### config.mk
export PLATFORM = asap7
export DESIGN_NAME = decode_stage
export DESIGN_NICKNAME = d
export VERILOG_FILES = /design/src/rtl/cpu_pkg.sv /design/src/rtl/decode_ctrl.sv /design/src/rtl/decode_stage.sv
export SDC_FILE = /design/constraint.sdc
export NUM_CORES = 1
export LEC_CHECK = 0
export BUFFER_PORTS_ARGS = -buffer_cell BUFx4_ASAP7_75t_R
export CORE_UTILIZATION = 30
export CORNER = BC
export CTS_CLUSTER_DIAMETER = 8
export DETAILED_ROUTE_END_ITERATION = 16
export GPL_TIMING_DRIVEN = 1
export RECOVER_POWER = 100
export SLEW_MARGIN = 20
export SYNTH_ARGS = -nofsm -noshare
export SYNTH_HDL_FRONTEND = slang
export SYNTH_SLANG_ARGS = --single-unit
### constraint.sdc
# times in ps, capacitances in fF
create_clock -name clk -period 560 [get_ports clk]
set_input_delay 56 -clock clk [delete_from_list [all_inputs] [get_ports clk]]
set_output_delay 56 -clock clk [all_outputs]
set_load 3 [all_outputs]
### src/rtl/cpu_pkg.sv
// Shared CPU definitions: opcode/funct constants, ALU one-hot encoding,
// decode control bundle, decode-to-execute bus layout and hazard helper.
package cpu_pkg;

    // Primary opcodes (inst[31:26])
    localparam logic [5:0] OP_SPECIAL = 6'h00;
    localparam logic [5:0] OP_J       = 6'h02;
    localparam logic [5:0] OP_JAL     = 6'h03;
    localparam logic [5:0] OP_BEQ     = 6'h04;
    localparam logic [5:0] OP_BNE     = 6'h05;
    localparam logic [5:0] OP_ADDIU   = 6'h09;
    localparam logic [5:0] OP_LUI     = 6'h0f;
    localparam logic [5:0] OP_LW      = 6'h23;
    localparam logic [5:0] OP_SW      = 6'h2b;

    // SPECIAL funct codes (inst[5:0])
    localparam logic [5:0] FN_SLL  = 6'h00;
    localparam logic [5:0] FN_SRL  = 6'h02;
    localparam logic [5:0] FN_SRA  = 6'h03;
    localparam logic [5:0] FN_JR   = 6'h08;
    localparam logic [5:0] FN_ADDU = 6'h21;
    localparam logic [5:0] FN_SUBU = 6'h23;
    localparam logic [5:0] FN_AND  = 6'h24;
    localparam logic [5:0] FN_OR   = 6'h25;
    localparam logic [5:0] FN_XOR  = 6'h26;
    localparam logic [5:0] FN_NOR  = 6'h27;
    localparam logic [5:0] FN_SLT  = 6'h2a;
    localparam logic [5:0] FN_SLTU = 6'h2b;

    // ALU operation one-hot bit positions
    localparam int unsigned ALU_OP_WD = 12;
    localparam int unsigned ALU_ADD  = 0;
    localparam int unsigned ALU_SUB  = 1;
    localparam int unsigned ALU_SLT  = 2;
    localparam int unsigned ALU_SLTU = 3;
    localparam int unsigned ALU_AND  = 4;
    localparam int unsigned ALU_NOR  = 5;
    localparam int unsigned ALU_OR   = 6;
    localparam int unsigned ALU_XOR  = 7;
    localparam int unsigned ALU_SLL  = 8;
    localparam int unsigned ALU_SRL  = 9;
    localparam int unsigned ALU_SRA  = 10;
    localparam int unsigned ALU_LUI  = 11;   // result = src2 << 16

    localparam logic [31:0] RESET_PC = 32'hbfc0_0000;

    typedef struct packed {
        logic [ALU_OP_WD-1:0] alu_op;
        logic use_rs;
        logic use_rt;
        logic src1_is_sa;
        logic src1_is_pc;
        logic src2_is_simm;
        logic src2_is_zimm;
        logic src2_is_8;
        logic dst_is_rt;
        logic dst_is_31;
        logic gr_we;
        logic load_op;
        logic mem_we;
        logic is_beq;
        logic is_bne;
        logic is_j;
        logic is_jr;
    } ctrl_t;

    // Decode-to-execute bus; st_data carries rt for stores.
    typedef struct packed {
        logic [ALU_OP_WD-1:0] alu_op;
        logic                 load_op;
        logic                 mem_we;
        logic [4:0]           dest;
        logic [31:0]          src1;
        logic [31:0]          src2;
        logic [31:0]          st_data;
        logic [31:0]          pc;
    } de_to_es_t;

    localparam int unsigned DE_TO_ES_BUS_WD = ALU_OP_WD + 2 + 5 + 4 * 32;

    // True when a used, nonzero source register is written by a valid stage.
    function automatic logic dest_match(input logic [4:0] src, input logic used,
                                        input logic valid, input logic [4:0] dest);
        return used && (src != 5'd0) && valid && (dest == src);
    endfunction

endpackage

### src/rtl/decode_ctrl.sv
// Combinational opcode/funct decoder producing the decode control bundle.
// Ports:
//   inst - instruction word in the decode register
//   ctrl - decoded control signals; unknown encodings decode to all-zero (nop)
module decode_ctrl
    import cpu_pkg::*;
(
    input  logic [31:0] inst,
    output ctrl_t       ctrl
);

    logic [5:0] op;
    logic [5:0] funct;

    assign op    = inst[31:26];
    assign funct = inst[5:0];

    always_comb begin
        ctrl = '0;
        unique case (op)
            OP_SPECIAL: begin
                ctrl.use_rs = 1'b1;
                ctrl.use_rt = 1'b1;
                ctrl.gr_we  = 1'b1;
                unique case (funct)
                    FN_ADDU: ctrl.alu_op[ALU_ADD]  = 1'b1;
                    FN_SUBU: ctrl.alu_op[ALU_SUB]  = 1'b1;
                    FN_SLT:  ctrl.alu_op[ALU_SLT]  = 1'b1;
                    FN_SLTU: ctrl.alu_op[ALU_SLTU] = 1'b1;
                    FN_AND:  ctrl.alu_op[ALU_AND]  = 1'b1;
                    FN_OR:   ctrl.alu_op[ALU_OR]   = 1'b1;
                    FN_XOR:  ctrl.alu_op[ALU_XOR]  = 1'b1;
                    FN_NOR:  ctrl.alu_op[ALU_NOR]  = 1'b1;
                    FN_SLL, FN_SRL, FN_SRA: begin
                        ctrl.use_rs     = 1'b0;
                        ctrl.src1_is_sa = 1'b1;
                        ctrl.alu_op[ALU_SLL] = (funct == FN_SLL);
                        ctrl.alu_op[ALU_SRL] = (funct == FN_SRL);
                        ctrl.alu_op[ALU_SRA] = (funct == FN_SRA);
                    end
                    FN_JR: begin
                        ctrl.use_rt = 1'b0;
                        ctrl.gr_we  = 1'b0;
                        ctrl.is_jr  = 1'b1;
                    end
                    default: ctrl = '0;
                endcase
            end
            OP_ADDIU: begin
                ctrl.use_rs = 1'b1; ctrl.src2_is_simm = 1'b1;
                ctrl.dst_is_rt = 1'b1; ctrl.gr_we = 1'b1; ctrl.alu_op[ALU_ADD] = 1'b1;
            end
            OP_LUI: begin
                ctrl.src2_is_zimm = 1'b1; ctrl.dst_is_rt = 1'b1;
                ctrl.gr_we = 1'b1; ctrl.alu_op[ALU_LUI] = 1'b1;
            end
            OP_LW: begin
                ctrl.use_rs = 1'b1; ctrl.src2_is_simm = 1'b1; ctrl.dst_is_rt = 1'b1;
                ctrl.gr_we = 1'b1; ctrl.load_op = 1'b1; ctrl.alu_op[ALU_ADD] = 1'b1;
            end
            OP_SW: begin
                ctrl.use_rs = 1'b1; ctrl.use_rt = 1'b1; ctrl.src2_is_simm = 1'b1;
                ctrl.mem_we = 1'b1; ctrl.alu_op[ALU_ADD] = 1'b1;
            end
            OP_BEQ: begin
                ctrl.use_rs = 1'b1; ctrl.use_rt = 1'b1; ctrl.is_beq = 1'b1;
            end
            OP_BNE: begin
                ctrl.use_rs = 1'b1; ctrl.use_rt = 1'b1; ctrl.is_bne = 1'b1;
            end
            OP_J: ctrl.is_j = 1'b1;
            OP_JAL: begin
                // Link value pc+8 is computed by the ALU as pc + 8.
                ctrl.is_j = 1'b1; ctrl.gr_we = 1'b1; ctrl.dst_is_31 = 1'b1;
                ctrl.src1_is_pc = 1'b1; ctrl.src2_is_8 = 1'b1; ctrl.alu_op[ALU_ADD] = 1'b1;
            end
            default: ctrl = '0;
        endcase
    end

endmodule

### src/rtl/decode_stage.sv
// Pipeline decode stage: holds one instruction from fetch, reads operands,
// detects RAW hazards, resolves branches/jumps and emits the execute bus.
// Ports:
//   clk, reset                - clock, asynchronous active-high reset
//   fe_valid/fe_pc/fe_inst    - instruction offered by fetch
//   de_allowin                - decode can accept from fetch this cycle
//   es_allowin                - execute can accept from decode
//   de_to_es_valid/_bus       - decoded instruction to execute
//   rf_raddr1/2, rf_rdata1/2  - register file read port (rs, rt)
//   {es,ms,ws}_{dest,valid}   - downstream destinations for hazard checks
//   es_is_load                - execute holds a load
//   {es,ms,ws}_fwd            - downstream results (bypass build only)
//   br_taken/br_target        - fetch redirect; delay slot is never squashed
//   de_block                  - decode stalled on a hazard
// Build option: define DE_BYPASS_EN to forward results and stall only on
// an execute-stage load-use; otherwise stall on any pending writer.
module decode_stage
    import cpu_pkg::*;
(
    input  logic                       clk,
    input  logic                       reset,
    input  logic                       fe_valid,
    input  logic [31:0]                fe_pc,
    input  logic [31:0]                fe_inst,
    output logic                       de_allowin,
    input  logic                       es_allowin,
    output logic                       de_to_es_valid,
    output logic [DE_TO_ES_BUS_WD-1:0] de_to_es_bus,
    output logic [4:0]                 rf_raddr1,
    output logic [4:0]                 rf_raddr2,
    input  logic [31:0]                rf_rdata1,
    input  logic [31:0]                rf_rdata2,
    input  logic [4:0]                 es_dest,
    input  logic [4:0]                 ms_dest,
    input  logic [4:0]                 ws_dest,
    input  logic                       es_valid,
    input  logic                       ms_valid,
    input  logic                       ws_valid,
    input  logic                       es_is_load,
    input  logic [31:0]                es_fwd,
    input  logic [31:0]                ms_fwd,
    input  logic [31:0]                ws_fwd,
    output logic                       br_taken,
    output logic [31:0]                br_target,
    output logic                       de_block
);

    logic        de_valid_q;
    logic [31:0] de_pc_q;
    logic [31:0] de_inst_q;
    logic        de_ready_go;
    logic        hazard;
    ctrl_t       ctrl;
    de_to_es_t   bus;
    logic [4:0]  rs, rt, rd, sa;
    logic [15:0] imm;
    logic [31:0] rs_value, rt_value, pc_plus4, simm;
    logic        br_cond;

    decode_ctrl u_decode_ctrl (
        .inst (de_inst_q),
        .ctrl (ctrl)
    );

    always_ff @(posedge clk or posedge reset) begin
        if (reset) begin
            de_valid_q <= 1'b0;
            de_pc_q    <= RESET_PC;
            de_inst_q  <= 32'h0;
        end else if (de_allowin) begin
            de_valid_q <= fe_valid;
            if (fe_valid) begin
                de_pc_q   <= fe_pc;
                de_inst_q <= fe_inst;
            end
        end
    end

    assign rs  = de_inst_q[25:21];
    assign rt  = de_inst_q[20:16];
    assign rd  = de_inst_q[15:11];
    assign sa  = de_inst_q[10:6];
    assign imm = de_inst_q[15:0];
    assign simm = {{16{imm[15]}}, imm};

    assign rf_raddr1 = rs;
    assign rf_raddr2 = rt;

`ifdef DE_BYPASS_EN
    // Youngest writer wins: es > ms > ws > regfile.
    always_comb begin
        rs_value = rf_rdata1;
        if (dest_match(rs, 1'b1, ws_valid, ws_dest)) rs_value = ws_fwd;
        if (dest_match(rs, 1'b1, ms_valid, ms_dest)) rs_value = ms_fwd;
        if (dest_match(rs, 1'b1, es_valid, es_dest)) rs_value = es_fwd;
        rt_value = rf_rdata2;
        if (dest_match(rt, 1'b1, ws_valid, ws_dest)) rt_value = ws_fwd;
        if (dest_match(rt, 1'b1, ms_valid, ms_dest)) rt_value = ms_fwd;
        if (dest_match(rt, 1'b1, es_valid, es_dest)) rt_value = es_fwd;
    end

    // Load data is not available until memory stage, so only that stalls.
    assign hazard = dest_match(rs, ctrl.use_rs, es_valid && es_is_load, es_dest)
                 || dest_match(rt, ctrl.use_rt, es_valid && es_is_load, es_dest);
`else
    logic unused_fwd;
    assign unused_fwd = ^{es_fwd, ms_fwd, ws_fwd, es_is_load};

    assign rs_value = rf_rdata1;
    assign rt_value = rf_rdata2;

    assign hazard = dest_match(rs, ctrl.use_rs, es_valid, es_dest)
                 || dest_match(rs, ctrl.use_rs, ms_valid, ms_dest)
                 || dest_match(rs, ctrl.use_rs, ws_valid, ws_dest)
                 || dest_match(rt, ctrl.use_rt, es_valid, es_dest)
                 || dest_match(rt, ctrl.use_rt, ms_valid, ms_dest)
                 || dest_match(rt, ctrl.use_rt, ws_valid, ws_dest);
`endif

    assign de_ready_go    = !hazard;
    assign de_allowin     = !de_valid_q || (de_ready_go && es_allowin);
    assign de_to_es_valid = de_valid_q && de_ready_go;
    assign de_block       = de_valid_q && !de_ready_go;

    // Branch resolution
    assign pc_plus4 = de_pc_q + 32'd4;

    always_comb begin
        br_cond = (ctrl.is_beq && (rs_value == rt_value))
               || (ctrl.is_bne && (rs_value != rt_value))
               || ctrl.is_j || ctrl.is_jr;
        if (ctrl.is_jr) begin
            br_target = rs_value;
        end else if (ctrl.is_j) begin
            br_target = {pc_plus4[31:28], de_inst_q[25:0], 2'b00};
        end else begin
            br_target = pc_plus4 + {simm[29:0], 2'b00};
        end
    end

    // Gated by ready_go so a stalled branch never redirects with stale operands.
    assign br_taken = de_valid_q && de_ready_go && br_cond;

    // Output bus
    always_comb begin
        bus         = '0;
        bus.alu_op  = ctrl.alu_op;
        bus.load_op = ctrl.load_op;
        bus.mem_we  = ctrl.mem_we;
        if (!ctrl.gr_we)         bus.dest = 5'd0;
        else if (ctrl.dst_is_31) bus.dest = 5'd31;
        else if (ctrl.dst_is_rt) bus.dest = rt;
        else                     bus.dest = rd;
        if (ctrl.src1_is_sa)      bus.src1 = {27'd0, sa};
        else if (ctrl.src1_is_pc) bus.src1 = de_pc_q;
        else                      bus.src1 = rs_value;
        if (ctrl.src2_is_simm)      bus.src2 = simm;
        else if (ctrl.src2_is_zimm) bus.src2 = {16'd0, imm};
        else if (ctrl.src2_is_8)    bus.src2 = 32'd8;
        else                        bus.src2 = rt_value;
        bus.st_data = rt_value;
        bus.pc      = de_pc_q;
    end

    assign de_to_es_bus = bus;

endmodule

==> results.json, run 1 <==
{
  "nNetsFinal": 1741,
  "min-delay-start": "fe_inst[14]",
  "synthCells": 1167,
  "grt_max_degree": 66,
  "ys_seq_area_share_pct": 18.5,
  "cts-root-buf": "BUFx4",
  "p_total_mw": 1.32,
  "dieArea_um2": 532,
  "max_stage_delay_ps": 52,
  "grt_pass1_wl_um": 7410,
  "fin_area_um2": 171,
  "grtUsageTotal_pct": 11.6,
  "globalplace.congestion": 0.602,
  "hold_viol": 0,
  "wirelength_um": 5320,
  "vias_per_cell": 8.00,
  "dp_hpwl_um": 4160,
  "timing.final.ws_setup_ps": 8.23,
  "critPathTopFamily": "simple AND/OR/NAND/NOR gates",
  "end_kind": "output pin",
  "ioPinCount": 440,
  "ys_types": 46,
  "pre_cts_slack_ps": 54.5,
  "crit_type": "reg -> out",
  "drv_cap": 0,
  "drt-initial-drc-count": 223,
  "cpMaxStageDelayCell": "DFFASRHQNx1",
  "period_needed_ps": 552,
  "clk_path_buf_depth": 2,
  "required_ps": 504,
  "p_per_area_nw_per_um2": 7740,
  "syn_area_per_cell_um2": 0.114,
  "reg2reg_from": "de_inst_q[28]",
  "post-synth-top-area-cell": "DFFASRHQNx1",
  "h-tree-depth": 3,
  "tightest_slew_ps": 242,
  "irDropWorstVdd_uv": 2920,
  "cp-start-kind": "flip-flop",
  "drt-pass1-iter-count": 4,
  "ys_warn_count": 1,
  "ant_nets": 0,
  "cts_tree": "done",
  "reg2reg_to": "de_inst_q[26]",
  "drive_above_1_share_pct": 51.4,
  "die_w_um": 23.1,
  "core_um2": 437,
  "arrival_ps": 496,
  "setup_viol": 0,
  "area_delta_synth_final_pct": 28.3,
  "outcome": "finished, final reports clean",
  "crit_fanout": 11,
  "reg2reg_depth": 12,
  "cts.sinks": 65,
  "clk_latency_ps": 52,
  "path_buf_inv": 3,
  "portBuffers": 342,
  "hp-class": "in -> reg",
  "slew_headroom_pct": 24.4,
  "post_dp_cell_area_um2": 167,
  "grt-ovfl-total": 0,
  "grt_pass1_vias": 11700,
  "fin_crit_sh_pct": 98.5,
  "rsz0062_at_grt": "true",
  "r2r_slack_ps": 46,
  "die_h_um": 23.1,
  "fin_skew_ps": 3.39,
  "num_vias": 13200,
  "insertedDiodeCount": 0,
  "ys_ff_latch": 65,
  "clk_pin_slew_worst_paths_ps": 20,
  "finalMaxSlewViolations": 0,
  "path_cells": "BUFx6f > BUFx6f > OR5x2 > OR3x2 > OR3x2 > OR5x1 > AND4x2 > OR5x1 > OR4x1 > AO211x2 > AND2x2 > AO21x1 > XNOR2x1 > AO21x2 > BUFx4",
  "yosysTopAreaCellShare_pct": 18.5,
  "syn-cell-area_um2": 133,
  "rows": 77,
  "synth_area_leaders": "DFFASRHQNx1, AO21x1, OA21x2",
  "wl_per_cell_um": 3.22,
  "numCtsBuffers": 9,
  "drc": 0,
  "hold_depth": 2,
  "min_to": "de_inst_q[14]",
  "fmaxAchievable_mhz": 1810,
  "fin_util_pct": 39.1,
  "start_util_pct": 30.5,
  "p_leak_nw": 111
}
worst max path at each step:
stage                 startpoint             to  depth (start not counted)
floorplan             de_pc_q[2]  br_target[31]                         15
finish                de_pc_q[2]  br_target[30]                         15
detailed placement    de_pc_q[2]  br_target[30]                         14
global placement      de_pc_q[2]  br_target[30]                         14
global route          de_pc_q[2]  br_target[31]                         15
CTS                 de_inst_q[0]  br_target[31]                         16
sequential cells by signal, summed over array words and instances (netlist names):
| signal | count |
|---|---|
| de_valid_q | 1 |
| de_inst_q | 32 |
| de_pc_q | 32 |
layer usage:
metal  wire length [um]  vias up  global-route usage [%]  share of wire (%)
M7                    0        -                       0                  0
M6                    0        0                       0                  0
M5                  230        0                    2.96                4.3
M4                  646      223                    5.18                 12
M3                 2490     1031                    23.0                 47
M2                 1960     7310                    25.4                 37
M1                    -     4651                       -                  -
cells in the final DEF, fill, tap and decap left out, types with 5 or more instances in the layout:
master,count
INVx1,97
XOR2x2,53
TIEHIx1,65
AO31x2,7
AOI21x1,21
AND4x1,22
AO21x1,178
OAI22x1,5
AO32x1,6
AND2x2,70
BUFx4,350
AND3x1,83
OR4x1,27
OAI21x1,13
OR2x2,31
OR3x1,35
OA211x2,26
OR5x1,10
XNOR2x2,53
AO221x1,11
NAND3x1,5
NOR2x1,25
NAND2x1,35
DFFASRHQNx1,65
BUFx2,10
AND5x1,8
BUFx3,22
OA21x2,109
cell type report:
| class | instances | area (um2) |
|---|---|---|
| sequential | 65 | 24.6 |
| inverter | 98 | 4.30 |
| clock inverter | 3 | 0.233 |
| multi-input combinational | 877 | 94.8 |
| fill | 2344 | 266 |
| tap | 154 | 4.49 |
| tie | 65 | 2.84 |
| clock buffer | 13 | 1.74 |
| timing repair buffer | 376 | 37.9 |
metrics by stage:
stage / hold slack (ps) / cells / TNS [ps]
2_1_floorplan: 56.7 / 1231 / 0
3_3_place_gp: 61.0 / 1615 / 0
3_5_place_dp: 60.9 / 1615 / 0
4_1_cts: 19.0 / 1631 / 0
5_1_grt: 17.9 / 1651 / -8.25
6_report: 21.1 / 1651 / 0
repair_timing:
action                                  4_1_cts  5_1_grt
setup buffers                                 0       18
gates cloned                                  0        2
endpoints found under the setup margin        2        3
gates resized for setup                       1        9
hold buffers                                  0        0
pin swaps                                     0       18
where the power goes:
group | switching (mW) | leakage [nW] | internal, mW
registers | 0.0466 | 7.96 | 0.184
clock network | 0.0743 | 1.61 | 0.0809
logic | 0.420 | 102 | 0.517
cell usage after synthesis, drive strengths merged:
| library cell | number |
|---|---|
| AO21 | 180 |
| BUF | 127 |
| OA21 | 109 |
| INV | 98 |
| AND3 | 84 |
| AND2 | 70 |
| DFFASRHQN | 65 |
| XNOR2 | 57 |
| XOR2 | 53 |
| OR3 | 37 |
| NAND2 | 35 |
| OR2 | 31 |
| OR4 | 27 |
| OA211 | 26 |
| NOR2 | 25 |
| AND4 | 23 |
| AOI21 | 21 |
| OAI21 | 13 |
| OR5 | 12 |
| AO221 | 11 |
| AND5 | 8 |
| AO31 | 7 |
| AO32 | 6 |
| NAND3 | 5 |
| NOR3 | 5 |
| OAI22 | 5 |
| AO22 | 4 |
| OA22 | 4 |
| OA31 | 4 |
| MAJ | 3 |
| AO222 | 2 |
| AOI221 | 2 |
| FA | 2 |
| OA222 | 2 |
| AO211 | 1 |
| AOI22 | 1 |
| OA33 | 1 |
| TIEHI | 1 |
kinds of logic after synthesis:
| family | count (synthesis) | synth area share [%] |
|---|---|---|
| compound gates | 399 | 31.7 |
| xor+xnor | 110 | 13.3 |
| fa+ha+maj | 5 | 0.602 |
| buf+inv | 225 | 10.6 |
| flops | 65 | 18.5 |
| other cells | 1 | 0.0328 |
| simple gates | 362 | 25.3 |
No activity file was read; power rests on OpenSTA's default activity.
==> inputs of run 2 (changes only) <==
- CAP_MARGIN: unset -> 20
- SKIP_LAST_GASP: unset -> 1
- SYNTH_HIERARCHICAL: unset -> 1
- SYNTH_MINIMUM_KEEP_SIZE: unset -> 0
==> results.json, run 2 <==
{
  "grtUsageTotal_pct": 11.3,
  "p_total_mw": 1.40,
  "cts-root-buf": "BUFx8",
  "period_needed_ps": 535,
  "cts_setup_buffers": 0,
  "drc": 0,
  "final-seq-area_um2": 24.6,
  "h-tree-depth": 3,
  "postCtsHoldBufs": 0,
  "fin_tns_setup_ps": 0,
  "max_stage_delay_ps": 70,
  "clk_path_buf_depth": 2,
  "ys_seq_area_share_pct": 16.9,
  "setup_viol": 0,
  "die_h_um": 24.0,
  "p_per_area_nw_per_um2": 7720,
  "timing.final.ws_setup_ps": 24.6,
  "min-delay-start": "fe_pc[1]",
  "portBuffers": 342,
  "reg2reg_from": "de_inst_q[5]",
  "grt-ovfl-total": 0,
  "yosysMostFrequentCell": "AO21x1",
  "area_delta_synth_final_pct": 24.6,
  "grt_pass1_wl_um": 7890,
  "swShare_pct": 41.7,
  "outcome": "finished, final reports clean",
  "syn_area_per_cell_um2": 0.115,
  "path_cells": "OR4x1 > OR3x1 > OA21x2 > OA21x2 > OR3x2 > OR4x1 > OR3x1 > AO211x2 > AO33x2 > OR4x1 > BUFx4",
  "reg.largest.list": "de_inst_q: 32 flops, de_pc_q: 32 flops, de_valid_q: 1 flops",
  "drt-pass1-iter-count": 4,
  "dieArea_um2": 578,
  "cts.sinks": 65,
  "pwr-share-comb_pct": 69.7,
  "critPathTopFamily": "simple AND/OR/NAND/NOR gates",
  "pre_cts_slack_ps": 83.1,
  "ioPinCount": 440,
  "drv_cap": 0,
  "insertedDiodeCount": 0,
  "num_vias": 13800,
  "cpMaxStageDelayCell": "DFFASRHQNx1",
  "crit_path_start": "de_pc_q[10]",
  "irDropWorstVdd_uv": 2750,
  "drive_above_1_share_pct": 50.7,
  "ctsResizeCount": 0,
  "syn-cell-area_um2": 146,
  "fin_skew_ps": 5.82,
  "hold_viol": 0,
  "clockPowerShare_pct": 13.0,
  "crit_fanout": 12,
  "synthTopCellsByCount": "AO21x1, BUFx2, OA21x2, INVx1, AND2x2",
  "post-synth-top-area-cell": "DFFASRHQNx1",
  "start_util_pct": 30.3,
  "core_um2": 481,
  "final_cell_mix": "BUFx4, AO21x1, OA21x2",
  "p_leak_nw": 119,
  "globalplace.congestion": 0.609,
  "slew_headroom_pct": 38.7,
  "die_w_um": 24.0,
  "required_ps": 504,
  "hp-class": "in -> reg",
  "fin_cells": 1737,
  "mostFrequentLayoutCell": "BUFx4",
  "power.switching_mw": 0.584,
  "path_common_cell": "OR4x1",
  "clk_latency_ps": 46,
  "cts_tree": "done",
  "drt-initial-drc-count": 253,
  "ys_types": 55,
  "ys_warn_count": 33,
  "rows": 81,
  "pwr-share-seq_pct": 17.3,
  "numCtsBuffers": 9,
  "rsz0062_at_grt": "false",
  "clk_pin_slew_worst_paths_ps": 13,
  "wirelength_um": 5560,
  "synth_area_leaders": "DFFASRHQNx1, AO21x1, OA21x2",
  "grt_pass1_vias": 12200,
  "ys_ff_latch": 65,
  "cp-start-kind": "flip-flop",
  "tightest_slew_ps": 196,
  "fillCellCount": 2535,
  "dp.cells": 1719,
  "finalMaxSlewViolations": 0,
  "ys.flop_type": "DFFASRHQNx1",
  "arrival_ps": 479,
  "synthCells": 1270,
  "nNetsFinal": 1819,
  "end_kind": "output pin",
  "path_buf_inv": 1,
  "fin_crit_sh_pct": 95.6,
  "vias_per_cell": 7.96,
  "yosysTopAreaCellShare_pct": 16.9,
  "grt_max_degree": 67,
  "wl_per_cell_um": 3.20,
  "p_int_mw": 0.818,
  "ant_nets": 0,
  "fmaxAchievable_mhz": 1870,
  "crit_type": "reg -> out",
  "multi_input_area_um2": 106,
  "async_flop_share_pct": 100,
  "dp_hpwl_um": 4420
}
[run 2: path summary, 6_finish.rpt]
kind	end	slack, ps	depth (start not counted)
max in group asynchronous	de_pc_q[17]	367	3
min in group asynchronous	de_inst_q[31]	59	2
hold reg to reg	de_pc_q[1]	63	3
setup / recovery	br_target[31]	25	11
setup reg to reg	de_pc_q[20]	64	11
hold / removal	de_pc_q[1]	28	2
[run 2: kinds of logic (layout without fill, tap and decap cells)]
group / after synthesis / count (layout) / synth area share (%)
AOI/OAI and AO/OA: 429 / 429 / 32.6
xor gates and xnor gates: 108 / 108 / 11.9
adders and majority gates: 4 / 4 / 0.460
buffers and inverters: 245 / 486 / 10.4
DFF: 65 / 65 / 16.9
other: 1 / 65 / 0.0300
and+or+nand+nor: 418 / 418 / 27.7
[run 2: metrics by stage]
stage                     util [%]  area, um2  hold WS, ps
after floorplan                  -        149         60.9
after global placement        37.3        179         61.8
after detailed placement      37.3        179         62.3
after CTS                     37.8        182         24.5
after global routing          37.8        182         23.4
final                         37.8        182         28.4
[run 2: power groups by stage]
stage / Sequential (mW) / Clock (mW) / Combinational, mW
2_1_floorplan: 0.214 / 0 / 0.752
3_3_place_gp: 0.245 / 0 / 0.975
3_5_place_dp: 0.245 / 0 / 0.978
4_1_cts: 0.242 / 0.185 / 0.981
5_1_grt: 0.245 / 0.191 / 1.01
6_report: 0.242 / 0.182 / 0.978
[run 2: final cells by class]
cell class | count | area share (%)
clock buffers | 15 | 1.31
clock inverters | 1 | 0.0482
inverters | 115 | 2.78
multi-input cells | 959 | 58.2
flip-flops and latches | 65 | 13.6
well taps | 162 | 2.60
tie cells | 65 | 1.57
repair buffers | 355 | 19.9
[run 2: routing by layer]
| layer | wire [um] | up-vias | track usage, % |
|---|---|---|---|
| M1 | - | 4928 | - |
| M5 | 300 | 0 | 3.93 |
| M7 | 0 | - | 0 |
| M3 | 2640 | 1091 | 22.4 |
| M6 | 0 | 0 | 0 |
| M4 | 666 | 232 | 4.59 |
| M2 | 1960 | 7569 | 24.4 |
==> inputs of run 3 (changes only) <==
- REMOVE_ABC_BUFFERS: unset -> 1
- SLEW_MARGIN: 20 -> unset
==> results.json, run 3 (synthesized netlist as in run 2, its figures left out) <==
{
  "reg2reg_from": "de_inst_q[4]",
  "die_w_um": 24.0,
  "cts.sinks": 65,
  "grt-ovfl-total": 0,
  "wirelength_um": 5470,
  "area_delta_synth_final_pct": 24.4,
  "drt-pass1-iter-count": 4,
  "cp-start-kind": "flip-flop",
  "globalplace.congestion": 0.598,
  "ioPinCount": 440,
  "tightest_slew_ps": 235,
  "reg2reg_depth": 11,
  "setup_viol": 0,
  "rsz0062_at_grt": "false",
  "required_ps": 504,
  "mostFrequentLayoutCell": "BUFx4",
  "p_leak_nw": 118,
  "vias_per_cell": 7.90,
  "drc": 0,
  "portBuffers": 342,
  "reg2reg_to": "de_pc_q[17]",
  "period_needed_ps": 539,
  "drt-initial-drc-count": 310,
  "m4_length_um": 608,
  "drive_above_1_share_pct": 50.9,
  "fin_tns_setup_ps": 0,
  "hold_viol": 0,
  "drv_cap": 0,
  "end_kind": "output pin",
  "dieArea_um2": 578,
  "grt_pass1_vias": 12300,
  "crit_type": "reg -> out",
  "final_cell_mix": "BUFx4, AO21x1, OA21x2",
  "max_stage_delay_ps": 66,
  "clk_pin_slew_worst_paths_ps": 14,
  "cpMaxStageDelayCell": "DFFASRHQNx1",
  "nNetsFinal": 1821,
  "hold_slack_ps": 31.0,
  "hp-class": "in -> reg",
  "grtUsageTotal_pct": 11.1,
  "ant_nets": 0,
  "m3_length_um": 2560,
  "dp_hpwl_um": 4390,
  "slew_headroom_pct": 26.5,
  "insertedDiodeCount": 0,
  "clk_latency_ps": 43,
  "start_util_pct": 30.3,
  "hold_depth": 2,
  "die_h_um": 24.0,
  "wl_per_cell_um": 3.15,
  "crit_fanout": 12,
  "fmaxAchievable_mhz": 1860,
  "min_to": "de_pc_q[13]",
  "grt_max_degree": 67,
  "outcome": "finished, final reports clean",
  "ctsResizeCount": 0,
  "cts_tree": "done",
  "fin_crit_sh_pct": 96.3,
  "wl_m2_um": 2000,
  "cts-root-buf": "BUFx8",
  "grt_pass1_wl_um": 7850,
  "core_um2": 481,
  "p_per_area_nw_per_um2": 7660,
  "h-tree-depth": 3,
  "r2r_slack_ps": 31,
  "path_cells": "OR4x1 > OR3x1 > OA21x2 > OA21x2 > OR3x1 > OR4x1 > OR3x1 > AO211x2 > AO33x2 > OR4x1 > BUFx4",
  "postCtsHoldBufs": 0,
  "num_vias": 13700,
  "irDropWorstVdd_uv": 2120,
  "numCtsBuffers": 9,
  "min-delay-start": "fe_pc[13]",
  "finalMaxSlewViolations": 0,
  "reg.largest.list": "de_inst_q: 32 flops, de_pc_q: 32 flops, de_valid_q: 1 flops",
  "fin_skew_ps": 3.29,
  "arrival_ps": 483,
  "rows": 81,
  "clk_path_buf_depth": 2,
  "cts_setup_buffers": 0
}
-- run 3: final cells by class --
class | count | area [um2]
clock buffer | 12 | 1.95
inverter | 115 | 5.04
sequential | 65 | 24.6
tie | 65 | 2.84
clock inverter | 4 | 0.321
timing repair buffer | 357 | 36.1
tap | 162 | 4.72
multi-input combinational | 959 | 106
fill | 2499 | 299
-- run 3: worst max-delay path by stage --
stage	start	end	slack, ps	cells past startpoint
finish	de_pc_q[2]	br_target[31]	21	11
global route	de_pc_q[2]	br_target[31]	8	11
CTS	de_pc_q[2]	br_target[31]	25	11
detailed placement	de_pc_q[2]	br_target[31]	76	11
global placement	de_pc_q[2]	br_target[31]	77	11
floorplan	de_inst_q[5]	de_inst_q[0]	6	10
-- run 3: per-stage QoR --
stage	cells	power, mW	area (um2)	utilization (%)	setup WS, ps
detailed placement	1723	1.22	180	37.4	76.1
global route	1739	1.44	181	37.7	8.13
CTS	1739	1.39	182	37.8	25.0
global placement	1723	1.22	180	37.4	76.9
floorplan	1204	0.930	138	-	6.38
finish	1739	1.39	181	37.7	20.9
-- run 3: power breakdown --
part	switching [mW]	internal (mW)
logic	0.457	0.522
clock network	0.0772	0.0930
registers	0.0523	0.187
-- run 3: worst max-delay path, delay by kind of cell, from the launching register on --
kind | cells | cell delay [ps]
AOI/OAI and AO/OA | 4 | 112
buffers and inverters | 1 | 21
DFF | 1 | 66
and+or+nand+nor | 6 | 231
-- run 3: metal layers --
layer / up-vias / GRT usage, %
M2: 7490 / 24.1
M3: 1060 / 21.9
M6: 2 / 0
M4: 254 / 4.56
M7: - / 0
M5: 4 / 3.93
M1: 4933 / -
